[src/rtl/pipe_ctrl_if.sv]
// pipe_ctrl_if -- pipeline hazard/stall controller interface.
// Carries the ID/EX hazard inputs and the stall/flush/multiply-divide status
// outputs between the pipeline datapath and pipe_ctrl.
//   master modport : the controller (pipe_ctrl) -- drives stall, ex_bubble,
//                    flush, md_done, md_busy, stall_cycles.
//   slave modport  : the pipeline datapath -- drives the ID read ports, the
//                    EX load/write/mul-div indications and flush_req.
interface pipe_ctrl_if;
  logic        id_read_en_1;
  logic        id_read_en_2;
  logic [4:0]  id_read_addr_1;
  logic [4:0]  id_read_addr_2;
  logic        ex_load;
  logic        ex_write_reg_en;
  logic [4:0]  ex_write_reg_addr;
  logic        ex_md_start;
  logic        ex_md_div;
  logic        flush_req;
  logic [5:0]  stall;
  logic        ex_bubble;
  logic        flush;
  logic        md_done;
  logic        md_busy;
  logic [15:0] stall_cycles;

  modport master (
    input  id_read_en_1, id_read_en_2, id_read_addr_1, id_read_addr_2,
    input  ex_load, ex_write_reg_en, ex_write_reg_addr,
    input  ex_md_start, ex_md_div, flush_req,
    output stall, ex_bubble, flush, md_done, md_busy, stall_cycles
  );

  modport slave (
    output id_read_en_1, id_read_en_2, id_read_addr_1, id_read_addr_2,
    output ex_load, ex_write_reg_en, ex_write_reg_addr,
    output ex_md_start, ex_md_div, flush_req,
    input  stall, ex_bubble, flush, md_done, md_busy, stall_cycles
  );
endinterface

[src/rtl/pipe_ctrl.sv]
// pipe_ctrl -- pipeline hazard controller.
// Resolves, in priority order, flush requests, multi-cycle multiply/divide
// occupancy of EX, and load-use hazards into per-stage hold signals.
// Ports:
//   clk : single clock, rising edge
//   rst : asynchronous, active-high reset
//   bus : pipe_ctrl_if.master (hazard inputs, stall/flush/md status outputs)
// stall bits: 0 PC, 1 IF, 2 ID, 3 EX, 4 MEM, 5 WB.
module pipe_ctrl #(
  parameter int unsigned MULT_CYCLES = 4,
  parameter int unsigned DIV_CYCLES  = 34
) (
  input  logic       clk,
  input  logic       rst,
  pipe_ctrl_if.master bus
);

  typedef enum logic {
    IDLE    = 1'b0,
    MD_BUSY = 1'b1
  } state_t;

  // The first EX cycle is spent in IDLE and the last (md_done) cycle at
  // cnt == 0, so the counter is loaded with the residency minus two.
  localparam logic [5:0] MULT_LOAD = 6'(MULT_CYCLES - 2);
  localparam logic [5:0] DIV_LOAD  = 6'(DIV_CYCLES - 2);

  localparam logic [5:0] STALL_MD   = 6'b001111;
  localparam logic [5:0] STALL_LOAD = 6'b000111;

  state_t      state_r;
  logic [5:0]  cnt_r;
  logic        hazard_s;

  // A load writing r0 never creates a dependency.
  function automatic logic load_use(
    input logic       load,
    input logic       wen,
    input logic [4:0] waddr,
    input logic       ren1,
    input logic [4:0] raddr1,
    input logic       ren2,
    input logic [4:0] raddr2
  );
    return load & wen & (waddr != 5'd0) &
           ((ren1 & (raddr1 == waddr)) | (ren2 & (raddr2 == waddr)));
  endfunction

  // Load-use hazard detection between the EX load and the ID read ports.
  always_comb begin
    hazard_s = load_use(bus.ex_load, bus.ex_write_reg_en, bus.ex_write_reg_addr,
                        bus.id_read_en_1, bus.id_read_addr_1,
                        bus.id_read_en_2, bus.id_read_addr_2);
  end

  // Multiply/divide FSM and occupancy down-counter; flush aborts any operation.
  always_ff @(posedge clk or posedge rst) begin
    if (rst) begin
      state_r <= IDLE;
      cnt_r   <= 6'd0;
    end else if (bus.flush_req) begin
      state_r <= IDLE;
      cnt_r   <= 6'd0;
    end else begin
      case (state_r)
        IDLE: begin
          if (bus.ex_md_start) begin
            state_r <= MD_BUSY;
            cnt_r   <= bus.ex_md_div ? DIV_LOAD : MULT_LOAD;
          end else begin
            state_r <= IDLE;
            cnt_r   <= 6'd0;
          end
        end
        MD_BUSY: begin
          if (cnt_r != 6'd0) begin
            state_r <= MD_BUSY;
            cnt_r   <= cnt_r - 6'd1;
          end else begin
            state_r <= IDLE;
            cnt_r   <= 6'd0;
          end
        end
        default: begin
          state_r <= IDLE;
          cnt_r   <= 6'd0;
        end
      endcase
    end
  end

  // Same-cycle control outputs; forced to zero while reset is asserted so
  // that a reset between edges silences the pipeline immediately.
  always_comb begin
    bus.stall     = 6'd0;
    bus.ex_bubble = 1'b0;
    bus.flush     = 1'b0;
    bus.md_done   = 1'b0;
    if (rst) begin
      bus.stall = 6'd0;
    end else if (bus.flush_req) begin
      bus.flush = 1'b1;
    end else if (state_r == MD_BUSY) begin
      if (cnt_r != 6'd0) begin
        bus.stall = STALL_MD;
      end else begin
        bus.md_done = 1'b1;
      end
    end else if (bus.ex_md_start) begin
      bus.stall = STALL_MD;
    end else if (hazard_s) begin
      bus.stall     = STALL_LOAD;
      bus.ex_bubble = 1'b1;
    end else begin
      bus.stall = 6'd0;
    end
  end

  assign bus.md_busy = (state_r == MD_BUSY);

  // Saturating count of cycles in which the PC was held.
  always_ff @(posedge clk or posedge rst) begin
    if (rst) begin
      bus.stall_cycles <= 16'd0;
    end else if (bus.stall[0] && (bus.stall_cycles != 16'hFFFF)) begin
      bus.stall_cycles <= bus.stall_cycles + 16'd1;
    end else begin
      bus.stall_cycles <= bus.stall_cycles;
    end
  end

endmodule

[src/flat_wrapper.sv]
// flat-port wrapper written by rule: the top's interface ports become plain ports
module pipe_ctrl_flat 
#(
  parameter int unsigned MULT_CYCLES = 4,
  parameter int unsigned DIV_CYCLES  = 34
)
  (clk, rst, bus_id_read_en_1, bus_id_read_en_2, bus_id_read_addr_1, bus_id_read_addr_2, bus_ex_load, bus_ex_write_reg_en, bus_ex_write_reg_addr, bus_ex_md_start, bus_ex_md_div, bus_flush_req, bus_stall, bus_ex_bubble, bus_flush, bus_md_done, bus_md_busy, bus_stall_cycles);
  pipe_ctrl_if bus_i ();
  input  logic clk;
  input  logic rst;
  input wire logic [$bits(bus_i.id_read_en_1)-1:0] bus_id_read_en_1;
  input wire logic [$bits(bus_i.id_read_en_2)-1:0] bus_id_read_en_2;
  input wire logic [$bits(bus_i.id_read_addr_1)-1:0] bus_id_read_addr_1;
  input wire logic [$bits(bus_i.id_read_addr_2)-1:0] bus_id_read_addr_2;
  input wire logic [$bits(bus_i.ex_load)-1:0] bus_ex_load;
  input wire logic [$bits(bus_i.ex_write_reg_en)-1:0] bus_ex_write_reg_en;
  input wire logic [$bits(bus_i.ex_write_reg_addr)-1:0] bus_ex_write_reg_addr;
  input wire logic [$bits(bus_i.ex_md_start)-1:0] bus_ex_md_start;
  input wire logic [$bits(bus_i.ex_md_div)-1:0] bus_ex_md_div;
  input wire logic [$bits(bus_i.flush_req)-1:0] bus_flush_req;
  output wire logic [$bits(bus_i.stall)-1:0] bus_stall;
  output wire logic [$bits(bus_i.ex_bubble)-1:0] bus_ex_bubble;
  output wire logic [$bits(bus_i.flush)-1:0] bus_flush;
  output wire logic [$bits(bus_i.md_done)-1:0] bus_md_done;
  output wire logic [$bits(bus_i.md_busy)-1:0] bus_md_busy;
  output wire logic [$bits(bus_i.stall_cycles)-1:0] bus_stall_cycles;
  assign bus_i.id_read_en_1 = bus_id_read_en_1;
  assign bus_i.id_read_en_2 = bus_id_read_en_2;
  assign bus_i.id_read_addr_1 = bus_id_read_addr_1;
  assign bus_i.id_read_addr_2 = bus_id_read_addr_2;
  assign bus_i.ex_load = bus_ex_load;
  assign bus_i.ex_write_reg_en = bus_ex_write_reg_en;
  assign bus_i.ex_write_reg_addr = bus_ex_write_reg_addr;
  assign bus_i.ex_md_start = bus_ex_md_start;
  assign bus_i.ex_md_div = bus_ex_md_div;
  assign bus_i.flush_req = bus_flush_req;
  assign bus_stall = bus_i.stall;
  assign bus_ex_bubble = bus_i.ex_bubble;
  assign bus_flush = bus_i.flush;
  assign bus_md_done = bus_i.md_done;
  assign bus_md_busy = bus_i.md_busy;
  assign bus_stall_cycles = bus_i.stall_cycles;
  pipe_ctrl #(.MULT_CYCLES(MULT_CYCLES), .DIV_CYCLES(DIV_CYCLES)) u_core (.clk(clk), .rst(rst), .bus(bus_i));
endmodule
[config.mk]
export PLATFORM = ihp-sg13g2
export DESIGN_NAME = pipe_ctrl_flat
export DESIGN_NICKNAME = d
export VERILOG_FILES = /design/src/rtl/pipe_ctrl_if.sv /design/src/rtl/pipe_ctrl.sv /design/src/flat_wrapper.sv
export SDC_FILE = /design/constraint.sdc
export NUM_CORES = 1
export LEC_CHECK = 0
export ABC_CLOCK_PERIOD_IN_PS = 1510
export BUFFER_PORTS_ARGS = -buffer_cell sg13g2_buf_2
export CAP_MARGIN = 20
export CORE_MARGIN = 22
export CORE_UTILIZATION = 42
export DETAILED_ROUTE_END_ITERATION = 16
export HOLD_SLACK_MARGIN = 0.02
export PLACE_DENSITY = 0.75
export SLEW_MARGIN = 20
export SYNTH_ARGS = -nofsm -noshare
export SYNTH_HDL_FRONTEND = slang
export SYNTH_SLANG_ARGS = --single-unit
[constraint.sdc]
create_clock -name clk -period 1.51 [get_ports clk]
set_input_delay 0 -clock clk [delete_from_list [all_inputs] [get_ports clk]]
set_output_delay 0 -clock clk [all_outputs]
set_load 0.01 [all_outputs]
==> results of run 1 <==
## registers in the layout (all words and copies together) (netlist names)
name / flops
u_core.bus.stall_cycles: 16
u_core.bus.md_busy: 1
u_core.cnt_r: 6
## stage by stage
stage	cell area, um2	utilization (%)	power (mW)	hold slack (ns)
floorplan	2351	-	1.079	0.03526
global placement	2754	51.54	1.181	0.1604
detailed placement	2754	51.54	1.189	0.1674
CTS	2881	53.92	1.446	0.03614
global route	2930	54.84	1.500	0.06653
finish	2930	54.84	1.433	0.04624
## kinds of logic (layout without fill, tap and decap cells)
| family | Yosys count | count (layout) |
|---|---|---|
| simple gates | 63 | 63 |
| buf+inv | 13 | 74 |
| other cells | 1 | 2 |
| compound gates | 10 | 10 |
| flops | 23 | 23 |
| xor+xnor | 23 | 23 |
| mux | 3 | 3 |
## final cells by class
| cell class | count | area share, % |
|---|---|---|
| Tie cell | 2 | 0.4954 |
| Multi-Input combinational cell | 99 | 38.08 |
| Timing Repair Buffer | 61 | 19.01 |
| Sequential cell | 23 | 38.45 |
| Clock buffer | 5 | 2.477 |
| Clock inverter | 1 | 0.1858 |
| Inverter | 7 | 1.300 |
## where the power goes
part	switching (mW)	internal (mW)	total (mW)
Combinational	0.105	0.118	0.222
Clock	0.122	0.124	0.246
Sequential	0.0518	0.913	0.964
Total	0.279	1.15	1.43
## final timing paths
| path | start | endpoint | slack, ns | depth (start not counted) |
|---|---|---|---|---|
| worst max-delay path | u_core.bus.md_busy | u_core.bus.stall_cycles[2] | 0.09 | 7 |
| worst min-delay path | bus_ex_md_start | u_core.cnt_r[1] | 0.05 | 5 |
| worst max register to register | u_core.bus.md_busy | u_core.bus.stall_cycles[2] | 0.09 | 7 |
| worst min register to register | u_core.bus.stall_cycles[10] | u_core.bus.stall_cycles[10] | 0.30 | 1 |
| max in group asynchronous | rst | u_core.cnt_r[0] | 1.07 | 3 |
| min in group asynchronous | rst | u_core.bus.stall_cycles[13] | 0.18 | 2 |
## metal layers
layer | share of wire [%] | vias to the layer above | track usage, % | wire [um]
Metal1 | - | 602 | - | -
Metal2 | 50 | 501 | 12.17 | 2530
Metal3 | 49 | 12 | 8.968 | 2516
Metal4 | 1.0 | 0 | 0 | 52
Metal5 | 0 | - | 0 | 0
## synth_stat cells
library cell,number,area [um2]
xnor2_1,14,203.2
a21oi_1,3,27.22
nand3_1,10,90.72
buf_1,4,29.03
nand4_1,7,76.20
or2_1,2,18.14
nor4_2,2,43.55
nor4_1,2,21.77
nor2_1,9,65.32
and4_2,1,16.33
mux2_1,3,54.43
nor2_2,1,10.89
nand2b_1,3,27.22
inv_1,7,38.10
buf_4,1,14.52
dfrbpq_1,23,1127
a22oi_1,2,21.70
xor2_1,9,130.6
nor2b_1,6,54.43
o21ai_1,5,45.36
and4_1,1,14.52
nand2_1,4,29.03
or3_1,1,12.70
and2_1,8,72.58
and3_1,3,38.10
nor3_1,2,18.14
buf_8,1,23.59
nand3b_1,1,12.70
tielo,1,7.258
## worst reg2reg max path, stage by stage, from the launching register on
cell      delay (ns)
dfrbpq_1        0.24
or2_1           0.15
or3_1           0.18
o21ai_1         0.23
buf_1           0.13
buf_1           0.11
nand4_1         0.14
xnor2_1         0.12
## timing repair
item	CTS	global route
endpoints found under the hold margin	3	0
hold buffers	3	0
setup buffers	0	5
endpoints found under the setup margin	0	11
resized for setup	0	2
## cells in the final DEF (no fill, tap or decap), drive strengths merged, types with 3 or more instances in the layout
master,n
buf,63
nor4,4
a21oi,3
xor2,9
dlygate4sd3,3
nand2,4
and2,8
inv,8
nor2b,6
nand2b,3
xnor2,14
nand3,10
nor2,10
o21ai,5
dfrbpq,23
mux2,3
nand4,7
and3,3
==> results.ini, run 1 <==
[status]
outcome = finished clean

[critical_path]
cp.buffers_inverters = 2
startpoint_type = flip-flop
crit_slowest_cell = dfrbpq_1
crit_fanout = 8
cp.arrival_ns = 1.49
cp_cell_sequence = or2_1 -> or3_1 -> o21ai_1 -> buf_1 -> buf_1 -> nand4_1 -> xnor2_1
critPathTopFamily = simple AND/OR/NAND/NOR gates
path_class = reg -> reg
required_ns = 1.58
cp-end-kind = flip-flop
cp_slowest_stage_delay_ns = 0.24
critPathMostFrequentCell = buf_1

[timing]
setup-violations-final = 0
clock_skew_ns = 0.003503
slew_headroom_pct = 90.11
fin_crit_ns = 1.417
drv_fanout = 0
layout_setup_ws_ns = 0.09310
hold_viol_final = 0
worst_pin_slew_ns = 0.2480
fin_crit_sh_pct = 93.83
final_max_slew_viol_count = 0
finalSetupTns_ns = 0
clock.fmax_mhz = 705.8

[drt]
ant_nets = 0
vias = 1115
wl_mm = 5.099
avgRoutedWirePerCell_um = 25.75
viasPerCell = 5.631
drt_first_iter_violations = 35
dr.pass1.iters = 4
drc = 0

[floorplanning]
ios = 50
start_util_pct = 43.87
taps = 0
dieArea_mm2 = 0.01409
rows = 19
die_w_um = 118.7
die_y_um = 118.7
core_area_mm2 = 0.005343

[yosys]
synth-simple-area-share_pct = 26.55
yosys_warnings = 1
syn-cell-area_mm2 = 0.002344
synth_compound_area_share_pct = 4.022
yosysSeqAreaShare_pct = 48.07
syn_avg_cell_area_um2 = 17.24
synth_comb_area_leader = simple AND/OR/NAND/NOR gates
syn_inst = 136
synth-seq-cells = 23
synth.distinct_cells = 29
synth_xor_area_share_pct = 14.24
synth.area.mux_share_pct = 2.322

[global_route]
grt_pass1_wl_mm = 7.812
grt_max_degree = 9
gr-total-overflow = 0
grt_pass1_vias = 1169
antenna_found_initial = 0
grt_use_total_pct = 5.191

[final_layout]
diodes = 0
num-nets-final = 223
syn_to_final_growth_pct = 25.00
final_cells = 198
drive_gt1_share_pct = 29.29
regArea_mm2 = 0.001127
fillers = 314
multi_input_area_mm2 = 0.001116

[clock_network]
cts.path.max_buffers = 2
cts_root_buffer = buf_4
cts.sinks = 23
cts_made_buffers = 5
insertion_delay_ns = 0.19
cts_tree = done
path_clk_slew_ns = 0.04
cts_max_level = 2

[place]
place.gp.congestion = 0.5854
port_buffers = 47
hpwlAfterDp_mm = 4.156
pre_cts_ws_ns = 0.03048
dp.cells = 184

[pwr]
p_leak_nw = 164.8
power.density_mw_per_mm2 = 489.0
peakVddDrop_uv = 1682

[worst_hold_path]
hold_class = in -> reg

[job]
cap_violations = 0

Note: power is estimated with default switching activity, not from simulation.
==> inputs of run 2 (changes only) <==
==> constraint.sdc (replaced) <==
create_clock -name clk -period 1.51 [get_ports clk]
set_input_delay 0.3775 -clock clk [delete_from_list [all_inputs] [get_ports clk]]
set_output_delay 0.3775 -clock clk [all_outputs]
set_load 0.01 [all_outputs]
==> run 2 against run 1 <==
Compared with the run above: the flow now finishes with violations (setup timing); clock-buffer cell count did not move; register-to-register slack barely moved; hold slack improved by 0.25 ns; critical path depth did not move; critical path type is now in -> out; sequential cell count did not move.
==> results.ini, run 2 (synthesis results as in run 1) <==
[drt]
ant_nets = 0  ; unchanged
vias = 1117  ; +0.18%
viasPerCell = 5.475  ; -2.8%
dr.pass1.iters = 4  ; unchanged
wl_mm = 5.107  ; +0.16%
drc = 0  ; unchanged
avgRoutedWirePerCell_um = 25.03  ; -2.8%
drt_first_iter_violations = 46  ; +31%

[critical_path]
cp_slowest_stage_delay_ns = 0.15  ; -0.09 ns
cp-startpoint = bus_ex_write_reg_addr[4]
r2r_start = u_core.bus.md_busy
critPathTopFamily = buffers and inverters
required_ns = 1.13  ; -0.45 ns
cp-end-kind = output pin
cp.buffers_inverters = 3  ; +1
path_class = in -> out
cp.arrival_ns = 1.17  ; -0.32 ns
startpoint_type = primary input
cp_cell_sequence = buf_2 -> xor2_1 -> nor4_2 -> a22oi_1 -> o21ai_1 -> buf_4 -> buf_8
crit_fanout = 4  ; -4
crit_slowest_cell = nor4_2

[pwr]
power_mw = 1.469  ; +2.6%
power.density_mw_per_mm2 = 472.5  ; -3.4%
p_leak_nw = 160.2  ; -2.8%
peakVddDrop_uv = 2689  ; +60%

[final_layout]
final_util_pct = 58.20  ; +3.4 points
num-nets-final = 229  ; +2.7%
regMostFlops = u_core.bus.stall_cycles
final_common_cell = buf_2
diodes = 0  ; unchanged
fillers = 288  ; -8.3%
drive_gt1_share_pct = 32.35  ; +3.1 points
syn_to_final_growth_pct = 32.66
design_area_mm2 = 0.003110  ; +6.1%
largest_reg_flops = 16  ; unchanged
final_cells = 204  ; +3.0%
layout_common_cells = buf_2, dfrbpq_1, buf_1, xnor2_1, nand3_1

[global_route]
grt_max_degree = 9  ; unchanged
gr-total-overflow = 0  ; unchanged
grt_use_total_pct = 5.125  ; -0.066 points
antenna_found_initial = 0  ; unchanged
grt_pass1_wl_mm = 7.768  ; -0.56%
grt_pass1_vias = 1173  ; +0.34%

[worst_hold_path]
hold_class = reg -> reg
hp-start = u_core.bus.stall_cycles[10]

[clock_network]
path_clk_slew_ns = 0.04  ; about the same
cts.path.max_buffers = 2  ; unchanged
insertion_delay_ns = 0.20  ; about the same
cts_max_level = 2  ; unchanged
cts_tree = done
cts_made_buffers = 5  ; unchanged
cts_root_buffer = buf_4
cts.sinks = 23  ; unchanged

[floorplanning]
ios = 50  ; unchanged
die_y_um = 118.7  ; unchanged
taps = 0  ; unchanged
die_w_um = 118.7  ; unchanged
core_area_mm2 = 0.005343  ; unchanged
dieArea_mm2 = 0.01409  ; unchanged
rows = 19  ; unchanged
start_util_pct = 43.87  ; unchanged

[timing]
setup-violations-final = 4  ; +4
rsz0062_at_grt = yes
hold_viol_final = 0  ; unchanged
worst_pin_slew_ns = 0.2300  ; -0.01799 ns
fin_crit_ns = 1.549  ; +0.1319 ns
clock.fmax_mhz = 645.6  ; -8.5%
slew_headroom_pct = 90.83  ; +0.72 points
finalSetupTns_ns = -0.1268  ; -0.1268 ns
layout_setup_ws_ns = -0.03885  ; -0.1319 ns
final_max_slew_viol_count = 0  ; unchanged
fin_crit_sh_pct = 102.6  ; +8.7 points
clock_skew_ns = 0.005080  ; +0.001578 ns
drv_fanout = 0  ; unchanged

[place]
port_buffers = 47  ; unchanged
place.gp.congestion = 0.5848  ; -0.10%
placed_cell_area_mm2 = 0.002823  ; +2.5%
hpwlAfterDp_mm = 4.073  ; -2.0%
dp.cells = 193  ; +4.9%

[status]
outcome = finished with violations
violations = setup timing

[job]
cap_violations = 0  ; unchanged

run 2: changes by cell type in the layout (fill, tap and decap cells not counted), moves of 2 or more:
cell,previous run,this run
nor2_1,9,7
buf_1,10,16
nor2_2,1,3
buf_2,48,42
dlygate4sd3_1,3,0
buf_8,0,7
run 2: through the flow:
step | hold WS [ns] | worst slack [ns]
after floorplan | 0.2819 | -0.04838
after global placement | 0.2834 | -0.01440
after detailed placement | 0.2855 | -0.07250
after CTS | 0.2968 | -0.009433
after global routing | 0.3104 | -0.1441
final | 0.2917 | -0.03885
run 2: timing repair:
action	in CTS	in global routing
pin swaps	2	15
hold endpoints to repair	0	0
gates resized for setup	1	17
setup buffers	2	4
setup endpoints to repair	5	22
hold buffers	0	0
run 2: final cells by class:
class / count / area [um2] / share of cell area (%)
Sequential cell: 23 / 1129 / 36.29
Multi-Input combinational cell: 99 / 1129 / 36.29
Timing Repair Buffer: 67 / 722.1 / 23.22
Clock buffer: 5 / 72.58 / 2.334
Inverter: 7 / 38.10 / 1.225
Tie cell: 2 / 14.52 / 0.4667
Clock inverter: 1 / 5.443 / 0.1750
run 2: worst register-to-register path, stage delays in order (launching register included):
cell and delay, ns:
dfrbpq_1 0.24, or2_1 0.15, or3_1 0.16, o21ai_1 0.10
buf_4 0.14, buf_1 0.09, buf_8 0.08, buf_1 0.07
nand3_1 0.12, mux2_1 0.16
run 2: per-layer routing:
metal	GRT usage, %	up-vias	wire length (um)	share of wire [%]
Metal3	7.822	12	2223	44
Metal1	-	613	-	-
Metal4	0	0	36	0.70
Metal2	13.39	492	2848	56
Metal5	0	-	0	0
run 2: power breakdown:
| group | total (mW) | switching (mW) | internal, mW |
|---|---|---|---|
| registers | 0.965 | 0.0523 | 0.913 |
| logic | 0.249 | 0.110 | 0.139 |
| clock network | 0.255 | 0.131 | 0.124 |
| total | 1.47 | 0.293 | 1.18 |
run 2: path summary, 6_finish.rpt:
check / endpoint / slack [ns] / depth (start not counted)
max: bus_stall[1] / -0.04 / 7
min: u_core.bus.stall_cycles[10] / 0.29 / 1
max reg2reg: u_core.bus.stall_cycles[14] / 0.09 / 9
min reg2reg: u_core.bus.stall_cycles[10] / 0.29 / 1
max in group asynchronous: u_core.bus.stall_cycles[11] / 0.79 / 3
min in group asynchronous: u_core.cnt_r[1] / 0.65 / 3
==> inputs of run 3 (changes only) <==
--- a/config.mk
+++ b/config.mk
@@ -17,3 +17,4 @@
 export SYNTH_ARGS = -nofsm -noshare
 export SYNTH_HDL_FRONTEND = slang
 export SYNTH_SLANG_ARGS = --single-unit
+export TNS_END_PERCENT = 5
==> run 3 against run 2 <==
Compared with the run above: the run still ends with setup timing unresolved; die area is the same; global-route usage is the same; sequential share of layout area grew 0.49 points; critical path depth is the same; hold slack lost 0.00061 ns; setup slack gained 0.011 ns.
==> results.ini, run 3 (synthesis results as in run 1) <==
[timing]
hold_viol_final = 0  ; unchanged
fin_crit_ns = 1.538  ; -0.01051 ns
layout_setup_ws_ns = -0.02834  ; +0.01051 ns
worst_pin_slew_ns = 0.2224  ; -0.007684 ns
fin_crit_sh_pct = 101.9  ; -0.70 points
final_max_slew_viol_count = 0  ; unchanged
clock.fmax_mhz = 650.1  ; +0.68%
whs_ns = 0.2911  ; -0.0006130 ns
drv_fanout = 0  ; unchanged
rsz0062_at_grt = yes
setup-violations-final = 3  ; -1
slew_headroom_pct = 91.13  ; +0.31 points
clock_skew_ns = 0.004644  ; -0.0004363 ns

[clock_network]
cts_made_buffers = 5  ; unchanged
cts_root_buffer = buf_4
cts_tree = done
cts.path.max_buffers = 2  ; unchanged
cts.sinks = 23  ; unchanged
insertion_delay_ns = 0.20  ; about the same
path_clk_slew_ns = 0.04  ; about the same
cts_max_level = 2  ; unchanged
ctsHoldBuffers = 0  ; unchanged

[floorplanning]
dieArea_mm2 = 0.01409  ; unchanged
ios = 50  ; unchanged
rows = 19  ; unchanged
core_area_mm2 = 0.005343  ; unchanged
die_w_um = 118.7  ; unchanged
die_y_um = 118.7  ; unchanged
taps = 0  ; unchanged
start_util_pct = 43.87  ; unchanged

[worst_hold_path]
holdPathEnd = u_core.bus.stall_cycles[10]
holdPathStages = 1  ; unchanged
hp-start = u_core.bus.stall_cycles[10]
hold_class = reg -> reg

[critical_path]
worstReg2RegEnd = u_core.bus.stall_cycles[14]
cp_slowest_stage_delay_ns = 0.15  ; about the same
cp.buffers_inverters = 3  ; unchanged
required_ns = 1.13  ; about the same
crit_fanout = 4  ; unchanged
crit_slowest_cell = nor4_2
r2r_start = u_core.bus.md_busy
ff2ff_path_depth = 8  ; -1
cp_cell_sequence = buf_2 -> xor2_1 -> nor4_2 -> a22oi_1 -> o21ai_1 -> buf_4 -> buf_8
cp.arrival_ns = 1.16  ; about the same
startpoint_type = primary input
path_class = in -> out
cp-end-kind = output pin
critPathTopFamily = buffers and inverters
cp-startpoint = bus_ex_write_reg_addr[4]
rrSetupSlack_ns = 0.14  ; +0.05 ns

[global_route]
grt-busiest-layer = Metal2
grtUsagemetal3_pct = 7.822  ; unchanged
grt_use_total_pct = 5.125  ; unchanged
gr-total-overflow = 0  ; unchanged
antenna_found_initial = 0  ; unchanged
grt_pass1_wl_mm = 7.768  ; unchanged
grt_max_degree = 9  ; unchanged
use_metal2_pct = 13.39  ; unchanged
grt_pass1_vias = 1174  ; +0.085%
metal4_usage_pct = 0  ; unchanged

[final_layout]
regMostFlops = u_core.bus.stall_cycles
syn_to_final_growth_pct = 30.88
final_common_cell = buf_2
num-nets-final = 226  ; -1.3%
diodes = 0  ; unchanged
largest_reg_flops = 16  ; unchanged
layout_common_cells = buf_2, dfrbpq_1, xnor2_1, buf_1, nand3_1
final_util_pct = 57.42  ; -0.78 points
drive_gt1_share_pct = 31.84  ; -0.51 points

[drt]
drt_first_iter_violations = 53  ; +15%
vias = 1105  ; -1.1%
avgRoutedWirePerCell_um = 25.13  ; +0.40%
wl_mm = 5.052  ; -1.1%
drc = 0  ; unchanged
ant_nets = 0  ; unchanged
viasPerCell = 5.498  ; +0.40%
dr.pass1.iters = 4  ; unchanged

[job]
cap_violations = 0  ; unchanged

[place]
hpwlAfterDp_mm = 4.073  ; unchanged
place.gp.congestion = 0.5848  ; unchanged
port_buffers = 47  ; unchanged

[pwr]
p_leak_nw = 161.9  ; +1.1%
power.density_mw_per_mm2 = 476.3  ; +0.80%
peakVddDrop_uv = 2692  ; +0.11%
power_mw = 1.461  ; -0.55%

[status]
violations = setup timing
outcome = finished with violations

[run 3: cell types whose count changed in the layout (fill, tap and decap cells not counted)]
| cell | before | now |
|---|---|---|
| buf_2 | 42 | 43 |
| nor2b_1 | 5 | 6 |
| nor2b_2 | 1 | 0 |
| buf_8 | 7 | 6 |
| and2_1 | 7 | 8 |
| and2_2 | 1 | 0 |
| buf_1 | 16 | 13 |
[run 3: worst max-delay path by stage]
stage	to	slack (ns)	cells past startpoint
2_1_floorplan	bus_stall[1]	-0.05	6
3_3_place_gp	bus_stall[0]	-0.01	7
3_5_place_dp	u_core.bus.stall_cycles[2]	-0.07	9
4_1_cts	bus_stall[0]	-0.009	7
5_1_grt	bus_stall[1]	-0.13	7
6_report	bus_stall[1]	-0.03	7
[run 3: cell type report]
class / count / area [um2]
Fill cell: 289 / 2275
Sequential cell: 23 / 1129
Multi-Input combinational cell: 99 / 1123
Timing Repair Buffer: 64 / 685.8
Clock buffer: 5 / 72.58
Inverter: 7 / 38.10
Tie cell: 2 / 14.52
Clock inverter: 1 / 5.443
[run 3: power breakdown]
part	internal [mW]	switching, mW
Combinational	0.134	0.107
Sequential	0.913	0.0530
Clock	0.124	0.130
[run 3: routing by layer]
layer	wire (um)	share of wire, %	vias up
Metal1	-	-	607
Metal2	2779	55	480
Metal3	2208	44	18
Metal4	65	1.3	0
Metal5	0	0	-
[run 3: what timing repair did]
item,CTS,global route
setup buffers,2,0
gates resized for setup,1,14
setup endpoints to repair,5,22
pin swaps,2,11
hold endpoints to repair,0,0
[run 3: stage by stage]
| step | instances | setup TNS (ns) | area (um2) | setup WS (ns) |
|---|---|---|---|---|
| CTS | 201 | -0.02719 | 2927 | -0.009433 |
| detailed placement | 193 | -0.5924 | 2823 | -0.07250 |
| global placement | 193 | -0.07019 | 2823 | -0.01440 |
| floorplan | 137 | -0.09675 | 2384 | -0.04838 |
| finish | 201 | -0.08327 | 3068 | -0.02834 |
| global route | 201 | -0.8271 | 3068 | -0.1318 |
